### config.mk
export PLATFORM = ihp-sg13g2
export DESIGN_NAME = prog_seq_counter
export DESIGN_NICKNAME = d
export VERILOG_FILES = /design/src/rtl/prog_seq_pkg.sv /design/src/rtl/seq_table.sv /design/src/rtl/prog_seq_counter.sv
export SDC_FILE = /design/constraint.sdc
export NUM_CORES = 1
export LEC_CHECK = 0
export ABC_AREA = 1
export BUFFER_PORTS_ARGS = -buffer_cell sg13g2_buf_2
export CAP_MARGIN = 20
export CORE_ASPECT_RATIO = 1.75
export CORE_MARGIN = 20
export CORE_UTILIZATION = 34
export CTS_CLUSTER_DIAMETER = 80
export DETAILED_ROUTE_END_ITERATION = 12
export REMOVE_ABC_BUFFERS = 1
export SLEW_MARGIN = 20
export SYNTH_ARGS = -nofsm -noshare
export SYNTH_HDL_FRONTEND = slang
export SYNTH_SLANG_ARGS = --single-unit
### constraint.sdc
create_clock -name clk -period 2.75 [get_ports clk]
set_input_delay 0.55 -clock clk [delete_from_list [all_inputs] [get_ports clk]]
set_output_delay 0.55 -clock clk [all_outputs]
set_load 0.03 [all_outputs]
### src/rtl/prog_seq_pkg.sv
// Shared constants for the programmable sequence counter: mode encodings,
// the mode type and the default table geometry/contents.
package prog_seq_pkg;

  typedef logic [1:0] seq_mode_t;

  localparam seq_mode_t MODE_WRAP     = 2'b00;
  localparam seq_mode_t MODE_ONESHOT  = 2'b01;
  localparam seq_mode_t MODE_PINGPONG = 2'b10;
  localparam seq_mode_t MODE_RSVD     = 2'b11;  // behaves as wrap

  localparam int WIDTH_DEF = 4;
  localparam int DEPTH_DEF = 8;

  // Entry 0 sits in the least significant nibble.
  localparam logic [WIDTH_DEF*DEPTH_DEF-1:0] DEFAULT_SEQ_DEF =
    {4'd15, 4'd12, 4'd11, 4'd9, 4'd5, 4'd3, 4'd2, 4'd1};

endpackage

### src/rtl/seq_table.sv
// DEPTH x WIDTH register file holding the count sequence. Reset reloads the
// default contents; one synchronous write port, one combinational read port.
module seq_table #(
  parameter int WIDTH = 4,
  parameter int DEPTH = 8,
  parameter logic [WIDTH*DEPTH-1:0] INIT = '0,
  localparam int IDXW = $clog2(DEPTH)
) (
  input  logic             clk,
  input  logic             rst_n,
  input  logic             wr_en,
  input  logic [IDXW-1:0]  wr_addr,
  input  logic [WIDTH-1:0] wr_data,
  input  logic [IDXW-1:0]  rd_addr,
  output logic [WIDTH-1:0] rd_data
);

  logic [WIDTH-1:0] mem_q [DEPTH];

  // Table storage: reset to the default sequence, written on wr_en.
  always_ff @(posedge clk or negedge rst_n) begin
    if (!rst_n) begin
      for (int i = 0; i < DEPTH; i++) begin
        mem_q[i] <= INIT[i*WIDTH +: WIDTH];
      end
    end else if (wr_en && (int'(wr_addr) < DEPTH)) begin
      mem_q[wr_addr] <= wr_data;
    end
  end

  // Read port returns pre-write contents; the top handles write-through.
  assign rd_data = mem_q[rd_addr];

endmodule

### src/rtl/prog_seq_counter.sv
// Table-driven sequence counter. Steps an index through a writable table in
// wrap, one-shot or ping-pong mode and registers the selected entry onto q.
// tc pulses on the step that lands on an end of the sequence (and on the step
// that finishes a one-shot run). The table read is write-through so q always
// equals the post-write contents of the entry being loaded.
module prog_seq_counter
  import prog_seq_pkg::*;
#(
  parameter int WIDTH = WIDTH_DEF,
  parameter int DEPTH = DEPTH_DEF,
  parameter logic [WIDTH*DEPTH-1:0] DEFAULT_SEQ = DEFAULT_SEQ_DEF,
  localparam int IDXW = $clog2(DEPTH)
) (
  input  logic             clk,
  input  logic             rst_n,
  input  logic             en,
  input  logic             restart,
  input  logic             dir,
  input  logic [1:0]       mode,
  input  logic [IDXW-1:0]  last_idx,
  input  logic             wr_en,
  input  logic [IDXW-1:0]  wr_addr,
  input  logic [WIDTH-1:0] wr_data,
  output logic [WIDTH-1:0] q,
  output logic [IDXW-1:0]  idx,
  output logic             tc,
  output logic             done
);

  localparam logic [IDXW-1:0] ZERO_IDX = '0;
  localparam logic [IDXW-1:0] ONE_IDX  = IDXW'(1);
  localparam logic [IDXW-1:0] LAST_MAX = IDXW'(DEPTH - 1);

  seq_mode_t        mode_s;
  logic [IDXW-1:0]  li;
  logic [IDXW-1:0]  idx_q, idx_d;
  logic [WIDTH-1:0] q_q, q_d;
  logic             tc_q, tc_d;
  logic             done_q, done_d;
  logic             pp_up_q, pp_up_d;
  logic             go_up;
  logic [WIDTH-1:0] rd_data;

  assign mode_s = seq_mode_t'(mode);

  // Lengths beyond the table are clamped to the final entry.
  assign li = (int'(last_idx) > DEPTH - 1) ? LAST_MAX : last_idx;

  seq_table #(
    .WIDTH (WIDTH),
    .DEPTH (DEPTH),
    .INIT  (DEFAULT_SEQ)
  ) u_table (
    .clk     (clk),
    .rst_n   (rst_n),
    .wr_en   (wr_en),
    .wr_addr (wr_addr),
    .wr_data (wr_data),
    .rd_addr (idx_d),
    .rd_data (rd_data)
  );

  // Next index, direction, done and terminal-count decisions.
  always_comb begin
    idx_d   = idx_q;
    done_d  = done_q;
    pp_up_d = pp_up_q;
    tc_d    = 1'b0;
    go_up   = 1'b0;
    if (restart) begin
      idx_d   = ZERO_IDX;
      done_d  = 1'b0;
      pp_up_d = 1'b1;
    end else if (en && !done_q) begin
      case (mode_s)
        MODE_ONESHOT: begin
          if (dir) begin
            if (idx_q >= li) begin
              done_d = 1'b1;
              tc_d   = 1'b1;
            end else begin
              idx_d = idx_q + ONE_IDX;
              tc_d  = (idx_d == li);
            end
          end else begin
            if (idx_q == ZERO_IDX) begin
              done_d = 1'b1;
              tc_d   = 1'b1;
            end else begin
              idx_d = idx_q - ONE_IDX;
              tc_d  = (idx_d == ZERO_IDX);
            end
          end
        end
        MODE_PINGPONG: begin
          if (li == ZERO_IDX || idx_q > li) begin
            // Single-entry sequence holds; an index beyond the end restarts.
            idx_d   = ZERO_IDX;
            pp_up_d = 1'b1;
            tc_d    = 1'b1;
          end else begin
            // Turn around at either end even if pp_up is stale from another mode.
            go_up   = pp_up_q ? (idx_q != li) : (idx_q == ZERO_IDX);
            idx_d   = go_up ? (idx_q + ONE_IDX) : (idx_q - ONE_IDX);
            pp_up_d = go_up;
            if (idx_d == li)       pp_up_d = 1'b0;
            if (idx_d == ZERO_IDX) pp_up_d = 1'b1;
            tc_d    = (idx_d == li) || (idx_d == ZERO_IDX);
          end
        end
        default: begin
          if (dir) begin
            idx_d = (idx_q >= li) ? ZERO_IDX : (idx_q + ONE_IDX);
            tc_d  = (idx_d == li);
          end else begin
            idx_d = (idx_q == ZERO_IDX || idx_q > li) ? li : (idx_q - ONE_IDX);
            tc_d  = (idx_d == ZERO_IDX);
          end
        end
      endcase
    end
  end

  // q follows the entry being loaded, taking wr_data when that entry is written now.
  always_comb begin
    q_d = rd_data;
    if (wr_en && (wr_addr == idx_d)) q_d = wr_data;
  end

  // Counter state registers.
  always_ff @(posedge clk or negedge rst_n) begin
    if (!rst_n) begin
      idx_q   <= ZERO_IDX;
      q_q     <= DEFAULT_SEQ[WIDTH-1:0];
      tc_q    <= 1'b0;
      done_q  <= 1'b0;
      pp_up_q <= 1'b1;
    end else begin
      idx_q   <= idx_d;
      q_q     <= q_d;
      tc_q    <= tc_d;
      done_q  <= done_d;
      pp_up_q <= pp_up_d;
    end
  end

  assign q    = q_q;
  assign idx  = idx_q;
  assign tc   = tc_q;
  assign done = done_q;

endmodule
# ---- After elaboration in Yosys (flattened, before gate mapping)
# Index checks and enable logic that the tools add are counted.
dict set report word_totals {
  latchBits 0
  input_bits 18
  wordCells 87
  rom_bits 0
  reg_bits 42
  out_inout_bits 9
  ramBits 0
  n_memories 0
}
dict set report classes {
  mul 0
  n_reduce_logical 18
  add_sub_neg 2
  eq_ne 8
  shifts 0
  n_mux 39
  bitwise 2
  div_mod_pow 0
  order_cmp 5
}
# cell n
set op_table {}
lappend op_table {{$bwmux W32} 1}
lappend op_table {{$mux W3} 10}
lappend op_table {{$mux W1} 20}
lappend op_table {{$mux W4} 4}
lappend op_table {{$logic_not A3 Y1} 5}
lappend op_table {{$bmux W4 S3} 1}
lappend op_table {{$demux W4 S3} 1}
lappend op_table {{$eq A3 B3 Y1} 4}
lappend op_table {{$ge A4 B4 Y1 const B} 2}
lappend op_table {{$not A3 Y4} 2}
lappend op_table {{$pmux W3 S2} 1}
lappend op_table {{$reduce_bool A2 Y1} 3}
lappend op_table {{$lt A4 B1 Y1 const B} 1}
lappend op_table {{$reduce_and A4 Y1} 1}
lappend op_table {{$add A3 B1 Y3 const B} 1}
lappend op_table {{$ge A3 B3 Y1} 1}
lappend op_table {{$gt A3 B3 Y1} 1}
lappend op_table {{$logic_and A1 B1 Y1} 3}
lappend op_table {{$logic_or A1 B1 Y1} 3}
lappend op_table {{$ne A3 B2 Y1 const B} 1}
lappend op_table {{$ne A3 B3 Y1} 1}
lappend op_table {{$reduce_bool A3 Y1} 1}
lappend op_table {{$sub A3 B1 Y3 const B} 1}
lappend op_table {{$eq A2 B1 Y1 const B} 1}
lappend op_table {{other kinds (4)} 4}

# ---- Depth between registers and ports, before layout
# Gate-level depths: netlist of the first run.
dict set report logic_depth {
  depth_word 12
  depth_mapped 23
  ltp_nobuf 21
}

# ---- Hierarchy
# A second synthesis of the first run with hierarchy kept.
dict set report unflattened {
  cells_unflattened 373
  area_unflattened_um2 4888.0
}
# module n_inst area_per_inst_um2 seq_area_each_um2 cells_per_inst
set modules_own_cells {}
lappend modules_own_cells {seq_table 1 2986.5 1567.6 198}
lappend modules_own_cells {prog_seq_counter 1 1901.5 489.9 175}

# ---- Worst setup path after synthesis of the first run
# No wires, ideal clock.
dict set report synth_timing {
  kind {input-to-reg}
  startpoint {in last_idx[1]}
  endpoint {reg q_q[2] (netlist: q[2])}
  arrival_time_ns 1.762
  stages 21
  setup_ns 0.117
  path_buffers 2
  required_time_ns 2.633
  slack_ns 0.872
  path_cell_list {nand2_2 -> inv_1 -> nor2_2 -> nand3_1 -> nand2_2 -> nand2_2 -> nand2_1 -> nand2_1 -> nand2_1 -> nand2_1 -> nand2_1 -> nand2_1 -> nand2_2 -> nand2_2 -> buf_8 -> buf_8 -> nand2_1 -> nand3_1 -> nand3_1 -> nand3_1 -> nand2_1}
}
dict set report synth_via {
  elab_chain_cells 12
  elab_cells_between_ends 24
  cone_classes {order compare (2); eq/ne (2); mux (15); bitwise (1); reduce/logical (4)}
}
# item line
set synth_rtl {}
lappend synth_rtl {{start, declared} prog_seq_counter.sv:20} ;# input logic [IDXW-1:0] last_idx,
lappend synth_rtl {{$gt A3 B3 Y1 / $ne A3 B3 Y1 (equally long branches)} {prog_seq_counter.sv:96, prog_seq_counter.sv:116, prog_seq_counter.sv:103}}
lappend synth_rtl {{$logic_or A1 B1 Y1 / $mux W1 (equally long branches)} {prog_seq_counter.sv:116, prog_seq_counter.sv:103}}
lappend synth_rtl {{$mux W3 (on tied branches)} {prog_seq_counter.sv:116, prog_seq_counter.sv:104}}
lappend synth_rtl {{$mux W3 (on tied branches)} {prog_seq_counter.sv:112, prog_seq_counter.sv:96}}
lappend synth_rtl {{$pmux W3 S2 (*)} prog_seq_counter.sv:75} ;# case (mode_s)
lappend synth_rtl {{$mux W3 (*)} prog_seq_counter.sv:74} ;# end else if (en && !done_q) begin
lappend synth_rtl {{$mux W3 (*)} prog_seq_counter.sv:70} ;# if (restart) begin
lappend synth_rtl {{named net idx_d[2]} prog_seq_counter.sv:36} ;# logic [IDXW-1:0] idx_q, idx_d;
lappend synth_rtl {{$not A3 Y4 (not written as such)} seq_table.sv:32} ;# assign rd_data = mem_q[rd_addr];
lappend synth_rtl {{$bmux W4 S3} seq_table.sv:32}
lappend synth_rtl {{$mux W4 (not written as such) (2 in a row)} seq_table.sv:32}
lappend synth_rtl {{$mux W4 (*)} prog_seq_counter.sv:127} ;# if (wr_en && (wr_addr == idx_d)) q_d = wr_data;
lappend synth_rtl {{named net q_d[2]} prog_seq_counter.sv:37} ;# logic [WIDTH-1:0] q_q, q_d;
lappend synth_rtl {{end signal, assigned} prog_seq_counter.sv:134} ;# q_q <= DEFAULT_SEQ[WIDTH-1:0];
lappend synth_rtl {{end signal, assigned} prog_seq_counter.sv:140} ;# q_q <= q_d;
lappend synth_rtl {{end, declared} prog_seq_counter.sv:37}
# The timed path passes the listed nets; every way through them passes the cells marked *. The select of a mux whose other input is x is not followed.
# A chain may end at the register's enable or synchronous reset.

# ---- Worst setup path after layout of the first run
dict set report layout_timing {
  startpoint {in last_idx[2]}
  endpoint {reg q_q[0] (netlist: q[0])}
}
dict set report layout_via {
  elab_chain_cells 12
  elab_cells_between_ends 24
  cone_classes {order compare (2); eq/ne (2); mux (15); bitwise (1); reduce/logical (4)}
}
# item line
set layout_rtl {}
lappend layout_rtl {{$gt A3 B3 Y1 / $ne A3 B3 Y1 (equally long branches)} {prog_seq_counter.sv:96, prog_seq_counter.sv:116, prog_seq_counter.sv:103}}
lappend layout_rtl {{$logic_or A1 B1 Y1 / $mux W1 (equally long branches)} {prog_seq_counter.sv:116, prog_seq_counter.sv:103}}
lappend layout_rtl {{$mux W3 (on tied branches)} {prog_seq_counter.sv:116, prog_seq_counter.sv:104}}
lappend layout_rtl {{$mux W3 (on tied branches)} {prog_seq_counter.sv:112, prog_seq_counter.sv:96}}
lappend layout_rtl {{$pmux W3 S2 (*)} prog_seq_counter.sv:75}
lappend layout_rtl {{$mux W3 (*)} prog_seq_counter.sv:74}
lappend layout_rtl {{$mux W3 (*)} prog_seq_counter.sv:70}
lappend layout_rtl {{$not A3 Y4 (not written as such)} seq_table.sv:32}
lappend layout_rtl {{$bmux W4 S3} seq_table.sv:32}
lappend layout_rtl {{$mux W4 (not written as such) (2 in a row)} seq_table.sv:32}
lappend layout_rtl {{$mux W4 (*)} prog_seq_counter.sv:127}
# Every way passes the cells marked *; elsewhere a longest branch is shown, timed or not. The select of a mux whose other input is x is not followed.

==> impl_summary.md, run 1 <==
Outcome
The flow ran to the end, and the final reports show no timing, DRC or antenna violations.

Logic synthesis
Counting flops and latches in the post-synthesis netlist gives 42. A synthesized cell averages 13.5 µm². The commonest cells after synthesis are nand2_1, nand3_1, dfrbpq_1, inv_1, o21ai_1.

The share of the Yosys chip area taken by registers is 0.436. By area the synthesized netlist is led by dfrbpq_1, nand2_1, nand3_1, o21ai_1, a21oi_1. The largest total area in the synthesized netlist belongs to dfrbpq_1. In the synthesized netlist the dominant register cell turns out to be dfrbpq_1. The number of instances in the synthesized netlist is 350. By instance count, the leading cell after synthesis is nand2_1.

Summing every instance area after synthesis gives 4720 µm². The share of the synthesized area in the top cell type is 0.436. The number of warnings reported in the yosys synthesis log is 1. The count of unique library cells instantiated by Yosys is 29.

Power
The total power consumption of the routed design is 1.73 mW. In this run the static leakage power is 532 nW. In this run the power spent charging and discharging nets is 0.396 mW. The share of total power in sequential cells is 0.582. The power density over cell area is 337 nW/µm².

The switching portion of total power is 0.229. The portion of total power attributed to the clock network is 0.232. Of the total power, combinational logic draws 0.186. IR analysis of the VDD net gives a maximum drop of 2.99 mV. The internal power summed over all cells is 1.34 mW.

Place
The last weighted congestion value of the routability-driven placer is 0.498. Counting tap cells, the placed design contains a total of 377 instances. Timing analysis after detailed placement gives a worst setup slack of 0.434 ns.

The count of buffers from port buffering is 26. The post-DP HPWL is 8020 µm.

Floorplanning
The number of placement rows is 40. The die height is 196 µm. The area of the die is 25300 µm².

Across the placement rows, the number of tap cells is 0. The floorplan step defined a core boundary enclosing 13400 µm². From left edge to right edge, the die measures 129 µm. 27 I/O pins were placed. The starting density of the core is 0.351.

CTS
The number of buffers created by CTS is 9. Post-CTS timing repair inserted 0 buffers for setup. The clock reaches the later pin of the worst-skew pair after 0.17 ns. Counting along the longest clock path gives a buffer depth of 2. CTS saw 42 sinks. The count of cells resized by post-cts repair is 0. The number of hold-repair buffers added at the cts stage is 0. The buffer cell driving the clock tree root is buf_8.

The H-tree depth is 3. Clock-pin slew was measured on the worst setup and hold paths at 0.03 ns. The TritonCTS clock tree is built.

Worst setup path
The critical path goes through buf_2 > xnor2_1 > nand3_1 > nand2_2 > nand2_2 > nand2_1 > nand2_1 > nand2_1 > nand2_1 > nand2_1 > nand2_1 > nand2_2 > nand2_2 > buf_1 > nand2_1 > nand3_1 > nand3_1 > nand2_1 > nor2b_1 > nor2b_2. The cell repeated most along the worst path is nand2_1. The arrival time of data at the critical path endpoint is 2.24 ns. The type of the setup path with the least slack is input pin to register. The worst setup path is captured at a register. The endpoint required time on the critical path is 2.81 ns. The critical path's slowest cell is nand3_1.

The maximum fanout count along the critical path is 8. The kind of start point of the critical path is an input pin. The worst-case register-to-register setup slack is 0.60 ns. The maximum single-stage delay on the critical path is 0.21 ns.

Route
In the final routing, the length of wire on Metal2 measures 5300 µm. The number of design rule violations left after detail routing is 0. Once detail routing completed, the nets flagged for antenna violations numbered 0. The detail-routed net length per standard cell is 24.8 µm. Using the TritonRoute via totals, the vias-per-cell ratio works out to 6.45. The count of TritonRoute iterations in the first routing pass is 5. The Metal3 wirelength from detailed routing is 3410 µm. The post-detailed-routing wire length is 9710 µm. The first-iteration detailed-routing DRC count is 209.

The uppermost signal routing layer after detailed routing is Metal4. For this block, the via count after detailed routing is 2528. The Metal4 routed wirelength is 998 µm.

GRT
Entering global routing, the biggest net connects 9 pins. The global route total overflow is 0. The number of antenna violations at the first check in global routing was 0. The global routing usage summed across all routing layers is 0.0548. The via count of the first global-routing pass is 2394. The wire length of the first global-routing pass is 15100 µm.

STA
Once routing completed, OpenROAD measured the worst setup slack at 0.571 ns. The number of endpoints failing setup at the final stage is 0. The count of final hold-check violations is 0.

Setup repair after global routing left no endpoint under its margin. Across all hold checks on the routed design, the worst slack comes to 0.291 ns. For the final database, setup skew stands at 0.00103 ns. Based on the critical path, the design can be clocked at up to 459 MHz. The fraction of the cycle the final worst path needs is 0.792.

The setup total negative slack is 0 ns. The final max-slew violation count is 0. The number of max-fanout violations in the final report is 0. The tightest slew margin relative to the limit is 0.789. The transition time at the pin with the least slew margin is 0.529 ns. The minimum period implied by the final worst setup slack is 2.18 ns.

Layout
Of the cells placed in the final design, the portion with a size suffix greater than 1 is 0.138. The number of antenna diodes in the final layout is 0. The area added between synthesis and finish is 9.12%. The net count reported at finish is 406.

The filler-free cell count of the finished design is 392.

Job
The number of maximum-capacitance constraint violations is 0.

Hold path
The path class of the tightest hold or removal check is register to register.
layout by cell type (no fill, tap or decap), drive strengths merged:
master,netlist,final
dfrbpq,42,42
nand3b,5,5
nand2b,10,10
nor3,5,5
nor2,27,27
xnor2,11,11
nand2,90,90
o21ai,32,32
buf,12,48
a21o,1,1
nor2b,5,5
nand4,3,3
nand3,44,44
and2,1,1
inv,36,42
a22oi,2,2
a21oi,23,23
a221oi,1,1
final timing paths:
kind	to	start	cells past startpoint
max in group asynchronous	tc	rst_n	3
hold reg to reg	u_table.mem_q[31]	u_table.mem_q[31]	2
setup / recovery	q[0]	last_idx[2]	20
setup reg to reg	q[0]	idx[0]	20
min in group asynchronous	u_table.mem_q[0]	rst_n	1
hold / removal	u_table.mem_q[31]	u_table.mem_q[31]	2
final cells by class:
cell class / instances / area [µm²]
clock inverters: 6 / 32.7
inverters: 36 / 207
flip-flops and latches: 42 / 2060
multi-input cells: 260 / 2310
fillers: 901 / 8280
repair buffers: 39 / 330
clock buffers: 9 / 212
power by group through the flow:
stage	clock network (mW)	logic [mW]	registers [mW]
floorplan	0	0.200	1.02
detailed placement	0	0.321	1.02
global placement	0	0.316	1.02
finish	0.401	0.322	1.01
CTS	0.411	0.322	1.01
global route	0.434	0.361	1.02
metal layers:
layer   vias to the layer above  global-route usage
Metal5                        -                   0
Metal1                     1263                   -
Metal4                        0             0.00733
Metal2                     1140               0.150
Metal3                      125              0.0701
per-stage QoR:
stage                      util  instance area, µm²
after floorplan               -                4570
after global placement    0.365                4900
after detailed placement  0.365                4900
after CTS                 0.383                5150
after global routing      0.383                5150
final                     0.383                5150
cell families after synthesis:
| family | after synthesis | share of synthesized area |
|---|---|---|
| compound gates | 59 | 0.118 |
| buf+inv | 48 | 0.0746 |
| xor+xnor | 11 | 0.0339 |
| simple gates | 190 | 0.337 |
| flops | 42 | 0.436 |
flip-flops by register name (all words and copies together), names as in the netlist:
signal	flops
pp_up_q	1
u_table.mem_q	32
idx	3
done	1
tc	1
q	4
critical path: cells and delay by family:
family,cells,cell delay [ns]
buf+inv,2,0.24
xor+xnor,1,0.13
simple gates,17,1.31
(Power assumes the default switching activity.)
==> run 2: changes to the inputs <==
Settings changed: ABC_AREA 1 to 0.
Clock period 2.75 ns to 1.8 ns, I/O delays scaled along.
==> run 2 against run 1 <==
Net effect:
- register-to-register slack worse by 0.56 ns
- power rose by 67%
- global-route usage grew 0.41 points
- combinational power grew 120%
- wire length grew 22%
- final cell count increased by 18%
- largest power group unchanged
- highest routed layer unchanged
==> impl_summary.md, run 2 <==
Worst setup path
The type of the setup path with the least slack is register to register. STA classifies the critical path endpoint as a register. STA classifies the critical path startpoint as a register. The maximum fanout count along the critical path is 8 (unchanged).

The critical path launch point is idx[1]. The buffer and inverter count on the worst path is 4 (+2). The origin of the critical flop-to-flop path is idx[1]. Among all stages on the critical path, the largest delay is contributed by dfrbpq_2. Traced cell by cell, the critical path runs through buf_1 > nor2_2 > buf_2 > nor2b_1 > o21ai_1 > a221oi_1 > buf_8 > buf_8 > mux2_1 > mux4_1 > mux2_1. The endpoint required time on the critical path is 1.85 ns (-0.96 ns). The arrival time of data at the critical path endpoint is 1.82 ns (-0.42 ns). The maximum single-stage delay on the critical path is 0.24 ns (+0.03 ns).

Broken down by cell family, the worst path's largest delay share belongs to buffers and inverters.

CTS
The tree is rooted in a buf_8. The maximum buffer depth of the clock tree is 2 (unchanged). The number of sinks on the clock net is 42 (unchanged). The number of buffers created by CTS is 9 (unchanged). The number of hold-repair buffers added at the cts stage is 0 (unchanged). TritonCTS built the clock tree. The H-tree depth is 3 (unchanged). The clock slew seen by the registers of the worst setup and hold paths is 0.03 ns (about the same). The clock latency of the later-clocked register in the worst-skew pair is 0.17 ns (about the same).

Place
The post-DP HPWL came to 9410 µm (+17%). The number of placed instances, taps included is 422 (+12%). The count of buffers from port buffering came to 26 (unchanged). The last weighted congestion value of the routability-driven placer came to 0.502 (+0.62%).

STA
The tightest slew margin relative to the limit is 0.847 (+0.0581). The worst clock skew is 0.00216 ns (+0.00113 ns). In the finished design, the share of the clock period the worst path needs comes to 0.979.

The transition time at the pin with the least slew margin came to 0.383 ns (-0.146 ns). The count of final hold-check violations is 0 (unchanged). The number of endpoints failing setup at the final stage is 0 (unchanged). The final max-slew violation count is 0 (unchanged). The minimum period implied by the final worst setup slack is 1.76 ns.

The number of max-fanout violations in the final report is 0 (unchanged). The setup total negative slack is 0 ns (unchanged). Derived from the worst setup path, the maximum achievable clock frequency is 568 MHz.

Setup repair after global routing could not meet its margin everywhere.

Logic synthesis
By area, the combinational part of the netlist is dominated by simple AND/OR/NAND/NOR gates. The mux share of post-synthesis cell area is 0.111 (+0.111). The area of the mapped netlist is 5340 µm² (+13%).

In the synthesized netlist the dominant register cell turns out to be dfrbpq_1. Sorting the synthesized cells by how often they occur yields o21ai_1, dfrbpq_1, nand2_1, mux2_1, a21oi_1. The XOR/XNOR share of the synthesized area is 0.0272 (-0.00669).

The share of the synthesized area in the top cell type is 0.385 (-0.0512). The complex-gate fraction of the synthesized area is 0.158 (+0.0397). The simple-gate portion of the synthesized area was 0.222 (-0.115). The number of warnings reported in the yosys synthesis log was 1 (unchanged). The count of unique library cells instantiated by Yosys is 38 (+31%). The share of the yosys chip area belonging to registers is 0.385 (-0.0512).

The number of instances in the synthesized netlist is 342 (-2.3%). The most common cell in the synthesized netlist is o21ai_1. The synthesized design spends more area on one cell type than any other, namely dfrbpq_1. The mean cell area of the mapped netlist is 15.6 µm² (+16%). By area the synthesized netlist is led by dfrbpq_1, o21ai_1, mux2_1, nand2_1, a21oi_1.

The number of synthesized register bits is 42 (unchanged).

Floorplanning
The starting density of the core is 0.348 (-0.00356). The total number of tap cells is 0 (unchanged). The number of top-level pins is 27 (unchanged).

The number of placement rows is 43 (+7.5%). The placeable core area is 15400 µm² (+14%). The die height is 206 µm (+5.1%).

The die extent in x was 135 µm (+4.4%). The area of the die came to 27700 µm² (+9.8%).

Layout
The register with the most flip-flops in the final layout is u_table.mem_q. Leaving out fill and tap cells, the most frequent cells in the layout are buf_1, o21ai_1, nand2_1. The number of antenna cells inserted is 0 (unchanged). The library cell used most frequently in the layout, excluding fill and tap cells, is buf_1. The flip-flop count of the largest register after layout is 32 (unchanged). The fraction of final layout cells with drive strength greater than 1 came to 0.188 (+0.0501). The area of the multi-input gates is 2810 µm² (+22%).

The layout filler cell count is 954 (+5.9%). The net count reported at finish came to 477 (+17%). From synthesis to final layout, the design area changed by 24.1%. The sequential standard cell area is 2060 µm² (+0.26%). The filler-free cell count of the finished design is 463 (+18%).

Route
The post-detailed-routing wire length is 11800 µm (+22%). The detail-routed net length per standard cell was 25.6 µm (+3.2%). The first-iteration detailed-routing DRC count is 160 (-23%). The number of design rule violations left after detail routing was 0 (unchanged). The count of TritonRoute iterations in the first routing pass was 4 (-1). The via count was 2985 (+18%). The post-detailed-route count of antenna-violating nets came to 0 (unchanged). The average via count per standard cell is 6.45 (about the same).

Hold path
The startpoint identified for the worst hold timing path is u_table.mem_q[31]. The path category of the worst min-delay check is register to register.

GRT
The global-route track usage on Metal2 was 0.170 (+0.0200). The pin count of the biggest net entering global routing is 9 (unchanged). The global routing usage summed across all routing layers came to 0.0588 (+0.00408).

The via count of the first global-routing pass is 2703 (+13%). The wire length of the first global-routing pass came to 17800 µm (+18%). The global route total overflow is 0 (unchanged). The number of antenna violations at the first check in global routing is 0 (unchanged). The global-route Metal4 utilization is 0.00709 (-0.000242).

The Metal3 usage in global routing is 0.0711 (+0.000932). The layer with the highest usage after global routing is Metal2.

Power
The static power due to leakage was 588 nW (+10%). The total power consumption of the routed design is 2.89 mW (+67%). The peak ir drop on the vdd network is 11.0 mV (+270%).

The power density over cell area is 436 nW/µm² (+29%).

Job
The number of maximum-capacitance constraint violations is 0 (unchanged).

Outcome
The run finished with clean final reports.
==> run 2: cell types whose count changed in the layout (fill, tap and decap cells not counted), sizes merged, moves of 4 or more <==
cell and change:
mux4 +4, a22oi +8, inv -17, nor2b +14, buf +90, and2 +7, nor2 -8, nand2 -48
nand3 -34, a221oi +5, mux2 +24, nand2b +4, o21ai +14
==> run 2: metrics by stage <==
| stage | setup slack, ns | utilization | cell area, µm² | hold WS [ns] |
|---|---|---|---|---|
| floorplan | -0.943 | - | 4930 | 0.262 |
| global placement | -0.229 | 0.381 | 5860 | 0.274 |
| detailed placement | -0.227 | 0.381 | 5860 | 0.279 |
| CTS | 0.0000918 | 0.400 | 6150 | 0.286 |
| global route | -0.0874 | 0.431 | 6630 | 0.304 |
| finish | 0.0381 | 0.431 | 6630 | 0.286 |
==> run 2: final timing paths <==
kind	slack, ns	depth (start not counted)	endpoint
setup / recovery	0.04	11	q[2]
hold / removal	0.29	2	u_table.mem_q[31]
setup reg to reg	0.04	11	q[2]
hold reg to reg	0.29	2	u_table.mem_q[31]
max in group asynchronous	0.91	3	u_table.mem_q[21]
min in group asynchronous	0.43	1	u_table.mem_q[7]
==> run 2: cell type report <==
cell class | count | share of cell area
clock buffer | 9 | 0.0320
sequential | 42 | 0.311
timing repair buffer | 129 | 0.211
clock inverter | 6 | 0.00493
multi-input combinational | 258 | 0.424
inverter | 19 | 0.0170
==> run 2: logic make-up (layout without fill, tap and decap cells) <==
family | count (synthesis) | in the layout
buf+inv | 42 | 163
compound gates | 86 | 86
mux | 28 | 28
flops | 42 | 42
simple gates | 134 | 134
xor+xnor | 10 | 10
==> run 2: what timing repair did <==
action,CTS,global route
pin swaps,3,24
gates resized for setup,3,41
setup endpoints to repair,4,6
setup buffers,5,22
==> run 2: report_power, final <==
group,switching [mW],internal [mW],total (mW)
clock network,0.243,0.377,0.621
logic,0.350,0.362,0.712
registers,0.0666,1.49,1.56
==> run 2: worst min-delay path, cell delays in order, from the launching register on <==
cell	delay (ns)
dfrbpq_1	0.18
nand2_1	0.04
o21ai_1	0.04
==> run 2: metal layers <==
| layer | wire [µm] | up-vias |
|---|---|---|
| Metal5 | 0 | - |
| Metal4 | 1200 | 0 |
| Metal3 | 4010 | 162 |
| Metal2 | 6630 | 1353 |
| Metal1 | - | 1470 |
